### src/rtl/cpu_core_sequencer.sv
// Multi-cycle fetch/decode/execute sequencer driving external memory, register file and ALU.
// Latency: ALU or condition-failed instruction 3 cycles, LDR/STR 4 cycles with mem_ready tied high.
// Backpressure: FETCH and MEM hold outputs stable until mem_ready; CPU_SEQ_BRANCH_EN enables opcode 0xE branch.
module cpu_core_sequencer #(
    parameter int PC_W   = 8,
    parameter int ADDR_W = 16,
    parameter int DATA_W = 32
) (
    input  logic              Clk,
    input  logic              Reset,
    input  logic              start,
    output logic              busy,
    output logic              halted,
    output logic [PC_W-1:0]   pc,
    output logic              mem_en,
    output logic              mem_rw,
    output logic [ADDR_W-1:0] mem_addr,
    output logic [DATA_W-1:0] mem_wdata,
    input  logic [DATA_W-1:0] mem_rdata,
    input  logic              mem_ready,
    output logic [3:0]        rf_raddr1,
    output logic [3:0]        rf_raddr2,
    input  logic [DATA_W-1:0] rf_rdata1,
    input  logic [DATA_W-1:0] rf_rdata2,
    output logic              rf_we,
    output logic [3:0]        rf_waddr,
    output logic [DATA_W-1:0] rf_wdata,
    output logic [3:0]        alu_op,
    output logic              alu_s,
    output logic [4:0]        alu_shamt,
    output logic [15:0]       alu_imm,
    input  logic [DATA_W-1:0] alu_result,
    input  logic [3:0]        alu_flags,
    output logic [3:0]        flags
);

    typedef enum logic [2:0] {
        S_IDLE,
        S_FETCH,
        S_DECODE,
        S_EXEC,
        S_MEM,
        S_HALTED
    } state_t;

    localparam logic [3:0] OP_LDR  = 4'hC;
    localparam logic [3:0] OP_STR  = 4'hD;
    localparam logic [3:0] OP_BR   = 4'hE;
    localparam logic [3:0] OP_HALT = 4'hF;

    state_t              state_q, state_d;
    logic [PC_W-1:0]     pc_q, pc_d;
    logic [DATA_W-1:0]   ir_q, ir_d;
    logic [3:0]          flags_q, flags_d;
    logic [ADDR_W-1:0]   maddr_q, maddr_d;
    logic [DATA_W-1:0]   mwdata_q, mwdata_d;
    logic                mread_q, mread_d;

    logic [3:0]  cond;
    logic [3:0]  opcode;
    logic        s_bit;
    logic [3:0]  rd;
    logic [15:0] imm16;
    logic        unused_bits;

    assign cond   = ir_q[31:28];
    assign opcode = ir_q[27:24];
    assign s_bit  = ir_q[23];
    assign rd     = ir_q[22:19];
    assign imm16  = ir_q[18:3];

    assign rf_raddr1 = ir_q[14:11];
    assign rf_raddr2 = ir_q[18:15];
    assign rf_waddr  = rd;
    assign alu_op    = opcode;
    assign alu_s     = s_bit;
    assign alu_shamt = ir_q[10:6];
    assign alu_imm   = imm16;

    assign pc     = pc_q;
    assign flags  = flags_q;
    assign busy   = (state_q != S_IDLE) && (state_q != S_HALTED);
    assign halted = (state_q == S_HALTED);

    assign unused_bits = ^{rf_rdata1[DATA_W-1:ADDR_W], ir_q[2:0]};

    // ARM condition table over {N,Z,C,V}
    function automatic logic cond_pass(input logic [3:0] c, input logic [3:0] f);
        logic n, z, cf, v;
        {n, z, cf, v} = f;
        case (c)
            4'h0:    cond_pass = z;
            4'h1:    cond_pass = !z;
            4'h2:    cond_pass = cf;
            4'h3:    cond_pass = !cf;
            4'h4:    cond_pass = n;
            4'h5:    cond_pass = !n;
            4'h6:    cond_pass = v;
            4'h7:    cond_pass = !v;
            4'h8:    cond_pass = cf && !z;
            4'h9:    cond_pass = !cf || z;
            4'hA:    cond_pass = (n == v);
            4'hB:    cond_pass = (n != v);
            4'hC:    cond_pass = !z && (n == v);
            4'hD:    cond_pass = z || (n != v);
            4'hE:    cond_pass = 1'b1;
            default: cond_pass = 1'b0;
        endcase
    endfunction

    always_ff @(posedge Clk or negedge Reset) begin
        if (!Reset) begin
            state_q  <= S_IDLE;
            pc_q     <= '0;
            ir_q     <= '0;
            flags_q  <= '0;
            maddr_q  <= '0;
            mwdata_q <= '0;
            mread_q  <= 1'b0;
        end else begin
            state_q  <= state_d;
            pc_q     <= pc_d;
            ir_q     <= ir_d;
            flags_q  <= flags_d;
            maddr_q  <= maddr_d;
            mwdata_q <= mwdata_d;
            mread_q  <= mread_d;
        end
    end

    always_comb begin
        state_d   = state_q;
        pc_d      = pc_q;
        ir_d      = ir_q;
        flags_d   = flags_q;
        maddr_d   = maddr_q;
        mwdata_d  = mwdata_q;
        mread_d   = mread_q;
        mem_en    = 1'b0;
        mem_rw    = 1'b0;
        mem_addr  = '0;
        mem_wdata = '0;
        rf_we     = 1'b0;
        rf_wdata  = '0;

        case (state_q)
            S_IDLE: begin
                if (start) state_d = S_FETCH;
            end
            S_FETCH: begin
                mem_en   = 1'b1;
                mem_rw   = 1'b1;
                mem_addr = ADDR_W'(pc_q);
                if (mem_ready) begin
                    ir_d    = mem_rdata;
                    pc_d    = pc_q + 1'b1;
                    state_d = S_DECODE;
                end
            end
            S_DECODE: state_d = S_EXEC;
            S_EXEC: begin
                state_d = S_FETCH;
                // HALT is unconditional so the canonical 0x0F000000 word stops the core
                if (opcode == OP_HALT) begin
                    state_d = S_HALTED;
                end else if (cond_pass(cond, flags_q)) begin
                    case (opcode)
                        OP_LDR: begin
                            maddr_d = rf_rdata1[ADDR_W-1:0];
                            mread_d = 1'b1;
                            state_d = S_MEM;
                        end
                        OP_STR: begin
                            maddr_d  = rf_rdata1[ADDR_W-1:0];
                            mwdata_d = rf_rdata2;
                            mread_d  = 1'b0;
                            state_d  = S_MEM;
                        end
`ifdef CPU_SEQ_BRANCH_EN
                        OP_BR: pc_d = PC_W'(imm16);
`endif
                        default: begin
                            rf_we    = 1'b1;
                            rf_wdata = alu_result;
                            if (s_bit) flags_d = alu_flags;
                        end
                    endcase
                end
            end
            S_MEM: begin
                // address/data come from registers latched in EXEC so they cannot move while stalled
                mem_en    = 1'b1;
                mem_rw    = mread_q;
                mem_addr  = maddr_q;
                mem_wdata = mread_q ? '0 : mwdata_q;
                if (mem_ready) begin
                    if (mread_q) begin
                        rf_we    = 1'b1;
                        rf_wdata = mem_rdata;
                    end
                    state_d = S_FETCH;
                end
            end
            S_HALTED: state_d = S_HALTED;
            default:  state_d = S_IDLE;
        endcase
    end

endmodule

### config.mk
export PLATFORM = ihp-sg13g2
export DESIGN_NAME = cpu_core_sequencer
export DESIGN_NICKNAME = d
export VERILOG_FILES = /design/src/rtl/cpu_core_sequencer.sv
export SDC_FILE = /design/constraint.sdc
export NUM_CORES = 1
export LEC_CHECK = 0
export BUFFER_PORTS_ARGS = -buffer_cell sg13g2_buf_2
export CORE_MARGIN = 17
export CORE_UTILIZATION = 40
export DETAILED_ROUTE_END_ITERATION = 8
export PLACE_DENSITY = 0.71
export SYNTH_ARGS = -nofsm -noshare
export SYNTH_HDL_FRONTEND = slang
export SYNTH_SLANG_ARGS = --single-unit
### constraint.sdc
create_clock -name Clk -period 2.52 [get_ports Clk]
set_input_delay 0.252 -clock Clk [delete_from_list [all_inputs] [get_ports Clk]]
set_output_delay 0.252 -clock Clk [all_outputs]
set_load 0.005 [all_outputs]
After elaboration in Yosys (flattened, before gate mapping)
Cells that the tools add are included.
{"block": "word_totals", "reg_bits": 96, "input_bits": 136, "out_inout_bits": 135, "elab_cells": 87}
{"block": "classes", "n_addsub": 1, "eq_ne": 28, "mux": 28, "n_bitwise": 2, "n_reduce_logical": 21}
{"operator": "$mux 32", "n": 7}
{"operator": "$pmux 32 s2", "n": 1}
{"operator": "$eq 4x4->1 const B", "n": 10}
{"operator": "$pmux 16 s2", "n": 1}
{"operator": "$mux 3", "n": 6}
{"operator": "$pmux 3 s6", "n": 1}
{"operator": "$eq 4x3->1 const B", "n": 4}
{"operator": "$pmux 1 s15", "n": 1}
{"operator": "$reduce_and 4->1", "n": 3}
{"operator": "$add 8x1->8 const B", "n": 1}
{"operator": "$eq 4x2->1 const B", "n": 2}
{"operator": "$mux 1", "n": 8}
{"operator": "$eq 3x2->1 const B", "n": 2}
{"operator": "$eq 3x3->1 const B", "n": 2}
{"operator": "$ne 2x2->1 const B", "n": 3}
{"operator": "$pmux 1 s2", "n": 3}
{"operator": "$reduce_and 5->1", "n": 1}
{"operator": "$eq 4x1->1 const B", "n": 1}
{"operator": "$logic_not 1->1", "n": 4}
{"operator": "$logic_not 4->1", "n": 1}
{"operator": "$reduce_or 2->1", "n": 2}
{"operator": "$eq 3x1->1 const B", "n": 1}
{"operator": "$logic_and 1x1->1", "n": 3}
{"operator": "$logic_not 3->1", "n": 1}
{"operator": "other kinds (9)", "n": 11}

Logic depth before layout (Yosys ltp)
Gate-level depths: netlist of the first run.
{"block": "logic_depth", "depth_word": 8, "depth_mapped": 10, "ltp_nobuf": 6}

Least setup slack after synthesis of the first run
OpenSTA, ideal clock, no wires.
{"block": "synth_path", "path_type": "reg-to-output", "startpoint": "register ir_q[29]", "endpoint": "output port rf_wdata[10]", "t_arrival_ps": 1227, "t_required_ps": 2268, "path_slack_ps": 1041, "path_stages_with_launch": 9, "path_buffers": 2, "cell_sequence": "dfrbpq_1 > mux4_1 > xor2_1 > a21oi_2 > nand4_1 > and2_1 > buf_4 > buf_8 > a21o_1"}
{"block": "synth_between", "elab_chain_cells": 7, "word_cells_on_any_way": 21, "classes_between": "14 x eq/ne; 6 x mux; 1 x reduce/logical"}
{"element": "start: declaration", "line": "53", "source": "logic [DATA_W-1:0] ir_q, ir_d;"}
{"element": "start signal: assignment", "line": "123", "source": "ir_q <= ir_d;"}
{"element": "$eq 4x4->1 (tied with other cells)", "line": "91", "source": "case (c)"}
{"element": "$pmux 1 s15 (*)", "line": "91"}
{"element": "$mux 1 (*)", "line": "164", "source": "if (opcode == OP_HALT) begin"}
{"element": "$mux 1 (*)", "line": "146", "source": "case (state_q)"}
{"element": "$mux 32 (*)", "line": "166", "source": "end else if (cond_pass(cond, flags_q)) begin"}
{"element": "$mux 32 (*)", "line": "164"}
{"element": "$pmux 32 s2 (*)", "line": "146"}
{"element": "end: declaration", "line": "27", "source": "output logic [DATA_W-1:0] rf_wdata,"}
Mark *: on every way between the ends. The rest lies on a longest branch, timed or not. The select of a mux whose other input is x is not followed.

Final worst setup path of the first run
{"block": "layout_path", "startpoint": "register ir_q[29]", "endpoint": "output port rf_wdata[12]"}
Same word-level chain as after synthesis.

==> results summary, run 1 <==
The class of the tightest hold or removal check is primary input to flop. The die is approximately 180 um tall. 0 antenna diodes ended up in the layout. The quantity of I/O buffers inserted on ports is about 250.

The maximum fanout encountered on the critical timing path came out at 8. The area inside the core boundary came out at ~21000 um^2. Summed over all cells, the static leakage comes to 707 nW. The final setup slack of the worst path came out at around 270 ps. Of the cells placed in the final design, the portion with a size suffix greater than 1 is 41.3%.

Of all cell types, the one taking the most synthesized area is dfrbpq_1. After technology mapping, the gate count stands at roughly 440. Counting the fill cells in the layout gives between 1000 and 1500. In this run the clock root is driven by a buf_8. For the finished layout, the period the worst path requires is ~2200 ps.

The final count of hold timing violations is 0. The slew at the pin closest to its max-slew limit came out at ~500 ps. Summed over all layers, the global routing overflow is 0. After clock tree synthesis, the clock-pin slew on the worst setup and hold paths is about 30 ps.

The floorplan step set the die width to between 150 and 200 um. The final reports fail on max-fanout violations. Ranked by instance count, the synthesized netlist is headed by 93 x dfrbpq_1, 75 x mux2_1, 74 x and2_1. The initial cell density of the core is approximately two fifths. Static timing analysis puts the maximum clock frequency at 0.445 GHz. CTS saw 93 sinks. The clock latency of the later-clocked register in the worst-skew pair came out at between 200 and 300 ps.

For the worst setup path, the data arrival time is about 2000 ps. For this run, the total global-route usage over all layers was measured as 8.00%. The max-capacitance violation count came out at 0. The number of search-and-repair iterations in the first detailed-routing pass came out at 4. The inserted tap cell count came out at 0. The cell area after synthesis is between 8000 and 9000 um^2. The number of hold-repair buffers added at the cts stage is 0.

The distinct cell type count after synthesis is 32. The max-slew violation total from the final report came to 0. The flow ran to the end, but the final reports show violations. Once detail routing completed, the nets flagged for antenna violations numbered 0. The pin count of the biggest net entering global routing came out at 17. The final weighted congestion of routability-driven global placement came out at ~0.59. Counting along the longest clock path gives a buffer depth of 2. The total of endpoints with negative setup slack in the final report came out at 0. The post-detailed-route DRC marker count is 0.

The most common cell in the synthesized netlist is dfrbpq_1. The first global-routing pass estimated about 30 mm of wire. The average vias per placed instance is about 5.4. Setup repair after global routing left no endpoint under its margin. The routed length per placed instance is 29.3 um.

The register bit count reported by yosys came out at 93. STA classifies the critical path endpoint as a primary output. around 270 I/O pins were placed. The post-synthesis net count is 572. The most used flip-flop cell after synthesis is dfrbpq_1. The final critical path takes up 89.2% of the cycle. Across all layers, the routed design uses approximately 3800 vias. In the final design database the tool counted 828 nets. The initial antenna violation count came out at 0. The worst pin sits at a relative slew slack of between 80% and 90%. The die covers 33400 um^2. The number of global-route vias before repair came to a little over 4000.

By area the synthesized netlist is led by dfrbpq_1 52%, mux2_1 15%, and2_1 7.6%. Summing internal, switching and leakage power gives 6.27 mW. Power spread over the standard cell area amounts to around 550 nW/um^2.

The critical path data required time came out at 2270 ps. In this run the number of H-tree levels came out at 4. Setup total negative slack on the finished layout was measured at 0 ps. The number of synthesis warnings is 1. The average instance in the mapped netlist occupies about 20 um^2. The portion of the post-synthesis area used by sequential elements is between 50 and 60%. The number of placement rows is 38. In this run the post-CTS setup repair buffer count came out at 0.

After the first detailed-routing iteration, the DRC count stood at between 200 and 250. The number of clock buffers added by TritonCTS is 17. The worst setup path is of the flop to primary output kind. The number of gates resized after cts came out at 0.

Prior to clock tree synthesis, the placed netlist has a worst setup slack of 565 ps. The max-fanout violation count came out at 1. The top cell type by area accounts for 51.5% of the synthesized area. The worst setup path is launched from a flop. TritonCTS built the clock tree. The total length of routed wires came out at 20.3 mm.

The area growth from synthesis to layout came out at 29.7%. The worst setup skew after layout is 3.14 ps. Once detailed placement completed, the half-perimeter wirelength came to 17.1 mm. IR analysis of the VDD net gives a maximum drop of approximately 6300 uV.
## per-stage QoR
step | utilization [%] | hold slack (ps) | area [um^2] | instances
global placement | 50.2 | 291 | 10700 | 673
detailed placement | 50.2 | 302 | 10700 | 673
finish | 53.8 | 150 | 11500 | 693
global route | 53.8 | 126 | 11500 | 693
floorplan | - | 278 | 8840 | 436
CTS | 53.8 | 135 | 11500 | 693
## placed cells by master (no fill, tap or decap), types with 2 or more instances in the layout
master and instances:
buf_2 256, dfrbpq_1 93, nand2b_1 4, and3_1 3, a21o_1 32, nor3_1 3
nand4_1 3, mux2_2 9, nor2_1 14, a21oi_1 6, nand2_1 6, xor2_1 5
nand3_1 7, xnor2_1 6, nor2b_1 4, and2_1 74, a22oi_1 8, mux2_1 75
o21ai_1 2, buf_16 16, buf_1 47, inv_1 11
## cells by family (layout without fill, tap and decap cells)
family | count (synthesis) | count (layout) | share of synthesized area (%)
simple gates | 123 | 123 | 12.6
flops | 93 | 93 | 51.5
mux | 85 | 85 | 17.9
buf+inv | 75 | 332 | 9.64
compound gates | 49 | 49 | 6.56
xor+xnor | 11 | 11 | 1.81
## layout make-up
class,instances,area [um^2],area share [%]
multi-input cells,268,3430,29.9
repair buffers,303,2660,23.2
clock buffers,17,749,6.53
clock inverters,3,16.3,0.142
inverters,9,50.8,0.443
flip-flops and latches,93,4560,39.7
## worst max-delay path, cell delays in order (launching register included)
cell and delay [ps]:
dfrbpq_1 230, mux4_1 260, xor2_1 110, a21oi_2 80, nand4_1 240, and2_1 240, buf_1 160, buf_1 150
a21o_1 140, buf_2 80
## final timing paths
check                                   from      endpoint  slack (ps)  cells after the start
max in group asynchronous              Reset      ir_q[19]        1790                      3
worst max register to register      ir_q[29]  mwdata_q[28]         610                      8
worst max-delay path                ir_q[29]  rf_wdata[12]         270                      9
worst min register to register         pc[6]         pc[6]         310                      1
min in group asynchronous              Reset  mwdata_q[27]         210                      1
worst min-delay path            alu_flags[2]      flags[2]         150                      2
## flip-flops by register name, summed over array words and instances (netlist names)
name / flops
flags: 4
ir_q: 29
maddr_q: 16
mread_q: 1
mwdata_q: 32
pc: 8
state_q: 3
## per-layer routing
layer	up-vias	global-route usage, %	wire length, um
Metal5	-	0	0
Metal4	0	0	157
Metal3	32	13.3	9300
Metal2	1698	19.4	10900
Metal1	2023	-	-
## power by group
part | switching, mW | internal, mW | total [mW]
logic | 0.625 | 0.960 | 1.59
clock network | 0.437 | 0.952 | 1.39
registers | 0.321 | 2.97 | 3.29
total | 1.38 | 4.88 | 6.27
Note: power is estimated with default switching activity, not from simulation.
==> run 2, diff against run 1 <==
- CELL_PAD_IN_SITES_DETAIL_PLACEMENT: default -> 0
- CELL_PAD_IN_SITES_GLOBAL_PLACEMENT: default -> 1
- GPL_ROUTABILITY_DRIVEN: default -> 0
- PLACE_DENSITY: 0.71 -> default
- PLACE_DENSITY_LB_ADDON: default -> 0.1
==> run 2 against run 1 <==
Net effect: largest power group unchanged; global-route usage about the same; critical endpoint is now rf_wdata[13]; the run still ends with max-fanout violations unresolved; power down 0.27%; sequential cell count unchanged.
==> results summary, run 2 (synthesis gave the netlist of run 1 again) <==
For this block, the initial DRC count from the detailed router was about 150. The path class of the tightest hold or removal check is primary input to flop. After detailed routing, the number of remaining DRC violations is 0. After floorplanning, the core was sized to cover roughly 21000 um^2.

The number of flip-flops in the largest register came out at 32. The final reports fail on max-fanout violations. The post-layout total power is ~6.3 mW. Input and output buffers added on the ports amount to between 200 and 300.

The number of placement rows came out at 38. Global routing finished with a remaining overflow of 0. Once detail routing completed, the nets flagged for antenna violations numbered 0. The top-level I/O count came out at between 200 and 300. The tree is rooted in a buf_8.

The worst-case headroom to the max-slew limit came out at approximately three quarters. The shortest clock period the worst path allows after layout is around 2200 ps. The number of global-route vias before repair was roughly 4100. The worst-case IR drop observed on VDD is between 5000 and 6000 uV. The die area is between 30000 and 40000 um^2. The number of buffers on the longest clock path is 2.

The max-capacitance violation count came out at 0. Summing all multi-input logic gate instances after layout gives between 3000 and 4000 um^2. STA classifies the critical path startpoint as a flop. Once detailed placement completed, the half-perimeter wirelength came to 17.2 mm. Tap insertion was completed with 0 tapcells. The critical path is of the flop to primary output type. The number of hold-repair buffers added at the cts stage is 0. The pin count of the biggest net entering global routing came out at 17. Counting every sink on the clock net gives a little over 90. The number of gates resized after cts is 0. The clock reaches the later pin of the worst-skew pair after 300 ps.

The sequential cell area came out at roughly 4600 um^2. The final count of hold timing violations is 0. After clock tree synthesis, the clock-pin slew on the worst setup and hold paths is roughly 30 ps. The number of cells on the worst reg-to-reg path is 8.

The library cell used most frequently in the layout, excluding fill and tap cells, is buf_2. The leakage power summed over all cells is 704 nW. The final worst-path cycle share is between 80% and 90%. The worst setup path is captured at a primary output.

The initial antenna violation count is 0. At the worst endpoint, the arrival time is slightly below 2000 ps. The wire length of the first global-routing pass is between 20 and 30 mm. Setup repair after global routing left no endpoint under its margin.

In the final layout, the registers with the most flip-flops are mwdata_q x32, ir_q x29, maddr_q x16. The total of endpoints with negative setup slack in the final report is 0. The area growth from synthesis to layout came out at 29.3%. The critical path data required time came out at about 2300 ps. The number of nets in the layout came out at ~800. TritonCTS built the clock tree. The final-layout fill cell count came out at about 1200. The maximum level of the CTS H-tree is 4. The setup fix buffers added after clock tree synthesis is 0.

In the layout the commonest cells are 256 x buf_2, 93 x dfrbpq_1, 75 x mux2_1. The overall track demand over capacity in global routing is under 10%. The slew at the pin closest to its max-slew limit came out at 587 ps.

The depth of the worst hold-timing path is 2. Static timing analysis puts the maximum clock frequency at between 0.4 and 0.5 GHz. The average vias per placed instance is 5.46. From bottom edge to top edge, the die measures 183 um. The number of inserted diodes came out at 0.

The initial cell density of the core is 41.5%. The max-slew violation total from the final report is 0. The maximum fanout encountered on the critical timing path came out at 8.

The detailed router placed 3759 vias in this run. The flow ran to the end, but the final reports show violations. The worst setup skew after layout is about 9.1 ps.

The max-fanout violation count is 1. The total length of routed wires is between 20 and 25 mm. The power per cell area came out at around 550 nW/um^2. The fraction of final layout cells sized beyond drive strength 1 came out at roughly 42%. The first detailed-routing pass took 4 iterations. The TritonCTS buffer count is 17.

After detailed routing, the average wire length per cell comes to about 29 um. The register with the most flip-flops in the final layout is mwdata_q. The horizontal die dimension is 183 um.

The final-layout setup total negative slack is 0 ps.
[run 2: worst paths after layout]
path,start,endpoint,slack (ps)
min reg2reg,pc[7],pc[7],300
max reg2reg,ir_q[29],mwdata_q[7],580
min in group asynchronous,Reset,ir_q[3],210
max,ir_q[29],rf_wdata[13],310
max in group asynchronous,Reset,mwdata_q[5],1630
min,rf_rdata2[23],mwdata_q[23],150
[run 2: cell type report]
type,instances,share of cell area [%]
clock inverters,3,0.143
multi-input cells,268,30.0
clock buffers,17,6.55
flip-flops and latches,93,39.8
repair buffers,298,23.0
inverters,9,0.444
[run 2: per-stage QoR]
| step | area (um^2) | utilization, % | worst slack (ps) | cells | hold slack (ps) |
|---|---|---|---|---|---|
| global route | 11400 | 53.7 | 112 | 688 | 104 |
| global placement | 10700 | 50.1 | 604 | 668 | 295 |
| CTS | 11400 | 53.7 | 250 | 688 | 128 |
| detailed placement | 10700 | 50.1 | 529 | 668 | 302 |
| floorplan | 8840 | - | 1040 | 436 | 278 |
| finish | 11400 | 53.7 | 312 | 688 | 146 |
[run 2: worst max-delay path, stage by stage (launching register included)]
cell,delay (ps)
dfrbpq_1,230
mux4_1,260
xor2_1,110
a21oi_2,80
nand4_1,240
and2_1,210
buf_1,150
buf_1,150
a21o_1,140
buf_2,80
[run 2: metal layers]
layer | share of wire (%) | GRT usage [%] | wire length, um | up-vias
Metal5 | 0 | 0 | 0 | -
Metal4 | 1.6 | 0 | 322 | 0
Metal3 | 43 | 12.6 | 8760 | 49
Metal1 | - | - | - | 2014
Metal2 | 55 | 20.3 | 11200 | 1696
[run 2: power breakdown]
group          internal [mW]  switching (mW)  total [mW]
Sequential              2.97           0.318        3.29
Clock                  0.953           0.437        1.39
Combinational          0.957           0.613        1.57
==> run 3, diff against run 2 <==
- ABC_AREA: default -> 1
- CORE_UTILIZATION: 40 -> 38
- GPL_ROUTABILITY_DRIVEN: 0 -> default
==> run 3 against run 2 <==
Net effect: the run still ends with max-fanout violations unresolved; sequential cell count unchanged; register-to-register slack improved by 240 ps; maximum frequency about the same; final cell count increased by 32%; critical path type unchanged; largest power group unchanged.
==> results summary, run 3 <==
The run finished, with violations left. The final reports fail on max-fanout violations. The worst vdd rail ir drop came out at between 4000 and 5000 uV. The area inside the core boundary came out at 23400 um^2. The library cell used most frequently in the layout, excluding fill and tap cells, is buf_2. The routed length per placed instance came out at between 20 and 30 um.

The max-fanout violation count came out at 1. The shortest clock period the worst path allows after layout is 2210 ps. The min-delay analysis places its worst path in the category primary input to flop.

STA classifies the critical path endpoint as a primary output. After clock tree synthesis, the clock-pin slew on the worst setup and hold paths is about 30 ps. Dividing the final minimum period by the clock period gives 87.6%.

The number of buffers on the longest clock path came out at 2. The final layout contains around 1000 nets. After synthesis, the mean cell area works out to approximately 14 um^2. The largest incremental delay on the critical path is between 200 and 250 ps. The root buffer selected by CTS is buf_8. The number of gates resized after CTS was 0. The biggest area consumer among synthesized cells is dfrbpq_1. The die height came out at roughly 190 um. Synthesis handed over a netlist of 644 instances. The number of inserted diodes came out at 0. The final weighted congestion of routability-driven global placement is approximately 0.63. The number of hold-repair buffers added at the cts stage came out at 0.

The setup fix buffers added after clock tree synthesis came out at 0. OpenSTA, run right after detailed placement, puts the worst setup slack at around 640 ps. Once detail routing completed, the nets flagged for antenna violations numbered 0. The share of synthesized area in the top cell type comes to between 40% and 50%. Entering global routing, the biggest net connects 17 pins. The final count of hold timing violations came out at 0. The average vias per placed instance is between 5 and 6. The final-layout setup total negative slack came out at 0 ps. approximately 270 I/O pins were placed. The largest registers in the layout are mwdata_q x32, ir_q x29, maddr_q x16. The critical path data required time is roughly 2300 ps. The initial utilization of the core area, before any placement, comes to roughly two fifths. For this block, the initial DRC count from the detailed router was 213.

The number of flip-flops in the largest register is 32. Yosys instantiated no cell more often than nand2_1. The top cell types in the final layout, fill and taps aside, are 257 x buf_2, 149 x nand2_1, 93 x dfrbpq_1.

The post-detailed-route DRC marker count is 0. In this run the cell area of the synthesized design comes to slightly above 9000 um^2. The horizontal die dimension came out at 189 um.

Between clock sinks in the finished design, the worst skew comes to around 8.4 ps. The max-slew violation total from the final report came out at 0. The first global-routing pass estimated ~35 mm of wire. Wires add up to between 20 and 25 mm. The fraction of final layout cells sized beyond drive strength 1 came out at a little under a third. The critical-path cell with the highest stage delay is dfrbpq_1. The arrival time of data at the critical path endpoint is roughly 2000 ps. The worst setup path is launched from a flop. The leakage power summed over all cells came out at roughly 800 nW. Once routing completed, OpenROAD measured the worst setup slack at 313 ps. The highest attainable clock frequency came out at 0.453 GHz. With fillers left out, the area of the finished cells amounts to 12000 um^2. Setup repair after global routing left no endpoint under its margin.

The die area is about 36000 um^2. The distinct cell type count after synthesis is 23. The total via count in the routed design is 4831. At the pin with the least slew margin, the transition time is 462 ps. The area growth from synthesis to layout is 31.2%. The number of synthesis warnings is 1. The number of global-route vias before repair came out at 5214. The setup path with the least slack is of type flop to primary output. Summed over all nets, the half-perimeter wirelength after detailed placement is slightly below 20 mm. The TritonCTS clock tree is built. Sorting the synthesized cells by area gives the leading types as dfrbpq_1 50%, nand2_1 12%, o21ai_1 8.9%. The max-capacitance violation count came out at 0. The total of endpoints with negative setup slack in the final report is 0. The instance area at placement is 11200 um^2. The commonest cells after synthesis are 149 x nand2_1, 93 x dfrbpq_1, 90 x o21ai_1. After synthesis the netlist holds a flip-flop and latch count of 93. The predominant post-synthesis flop cell is dfrbpq_1.

The power per cell area is ~550 nW/um^2. The portion of the post-synthesis area used by sequential elements is around half. Summed over all layers, the global routing overflow is 0.

CTS saw between 90 and 100 sinks. The register containing the most flip-flops in the final layout is mwdata_q. The initial antenna violation count came out at 0. In this run the worst path has a maximum fanout of 8. The H-tree generated during clock tree synthesis spans 4 levels. The post-synthesis net count is between 700 and 800. The inserted tap cell count is 0. The worst-case headroom to the max-slew limit came out at between 80 and 90%. The most frequent cell on the critical path is nand2_1. The quantity of I/O buffers inserted on ports came out at 254. The overall track demand over capacity in global routing came out at under 10%. The clock latency of the later-clocked register in the worst-skew pair came out at ~300 ps. The number of search-and-repair iterations in the first detailed-routing pass came out at 4. The number of placement rows came out at 40. The critical path goes through inv_1 > nand2_1 > nand2_1 > nand2_1 > nand3_1 > a21oi_1 > nand2_1 > nand2_1 > buf_1 > buf_1 > buf_1 > nand3_1 > o21ai_1 > buf_2.

The TritonCTS buffer count is 17.
run 3: cell count changes in the layout (fill, tap and decap cells not counted), moves of 23 or more:
cell     previous run  this run
nand2_1             6       149
o21ai_1             2        90
mux2_1             75         0
and2_1             74         0
inv_1              11        78
nor2b_1             4        44
nand3_1             7        39
a21o_1             32         1
nand4_1             3        33
buf_1              42        65
run 3: critical path, delay by kind of cell, from the launching register on:
family	cells	cell delay, ps
buffers and inverters	5	750
AND/OR/NAND/NOR	7	520
flip-flops	1	230
AO/OA/AOI/OAI	2	150
run 3: area by class of cell:
cell class | count | area [um^2]
Clock buffer | 17 | 749
Clock inverter | 3 | 16.3
Inverter | 76 | 415
Fill cell | 1423 | 11400
Sequential cell | 93 | 4560
Timing Repair Buffer | 322 | 2800
Multi-Input combinational cell | 395 | 3450
run 3: final timing paths:
kind,from,depth (start not counted),slack (ps),endpoint
worst max-delay path,flags[3],14,310,rf_wdata[9]
worst min-delay path,alu_flags[3],3,110,flags[3]
worst max register to register,flags[3],12,820,mwdata_q[20]
worst min register to register,ir_q[22],2,290,ir_q[22]
max in group asynchronous,Reset,4,1620,ir_q[23]
min in group asynchronous,Reset,1,190,maddr_q[4]
run 3: power breakdown:
group	internal (mW)	switching (mW)
clock	0.953	0.442
sequential	2.90	0.284
combinational	0.928	1.08
total	4.79	1.81
run 3: cells by family after synthesis:
kind of cell / Yosys count / share of synthesized area [%]
AO/OA/AOI/OAI: 101 / 10.1
XOR/XNOR: 8 / 1.27
buffers and inverters: 156 / 12.4
flip-flops: 93 / 49.8
AND/OR/NAND/NOR: 286 / 26.3
run 3: per-stage QoR:
stage          power [mW]  util (%)  hold slack (ps)  cells
2_1_floorplan        4.40         -              265    644
3_3_place_gp         5.20      48.0              277    886
3_5_place_dp         5.24      48.0              280    886
4_1_cts              6.65      51.3             94.4    906
5_1_grt              6.98      51.3             86.0    906
6_report             6.59      51.3              114    906
run 3: layer usage:
layer / track usage [%] / vias to the layer above / routed length, um
Metal5: 0 / - / 0
Metal4: 0 / 0 / 235
Metal3: 14.4 / 49 / 10700
Metal2: 20.8 / 2165 / 12400
Metal1: - / 2617 / -
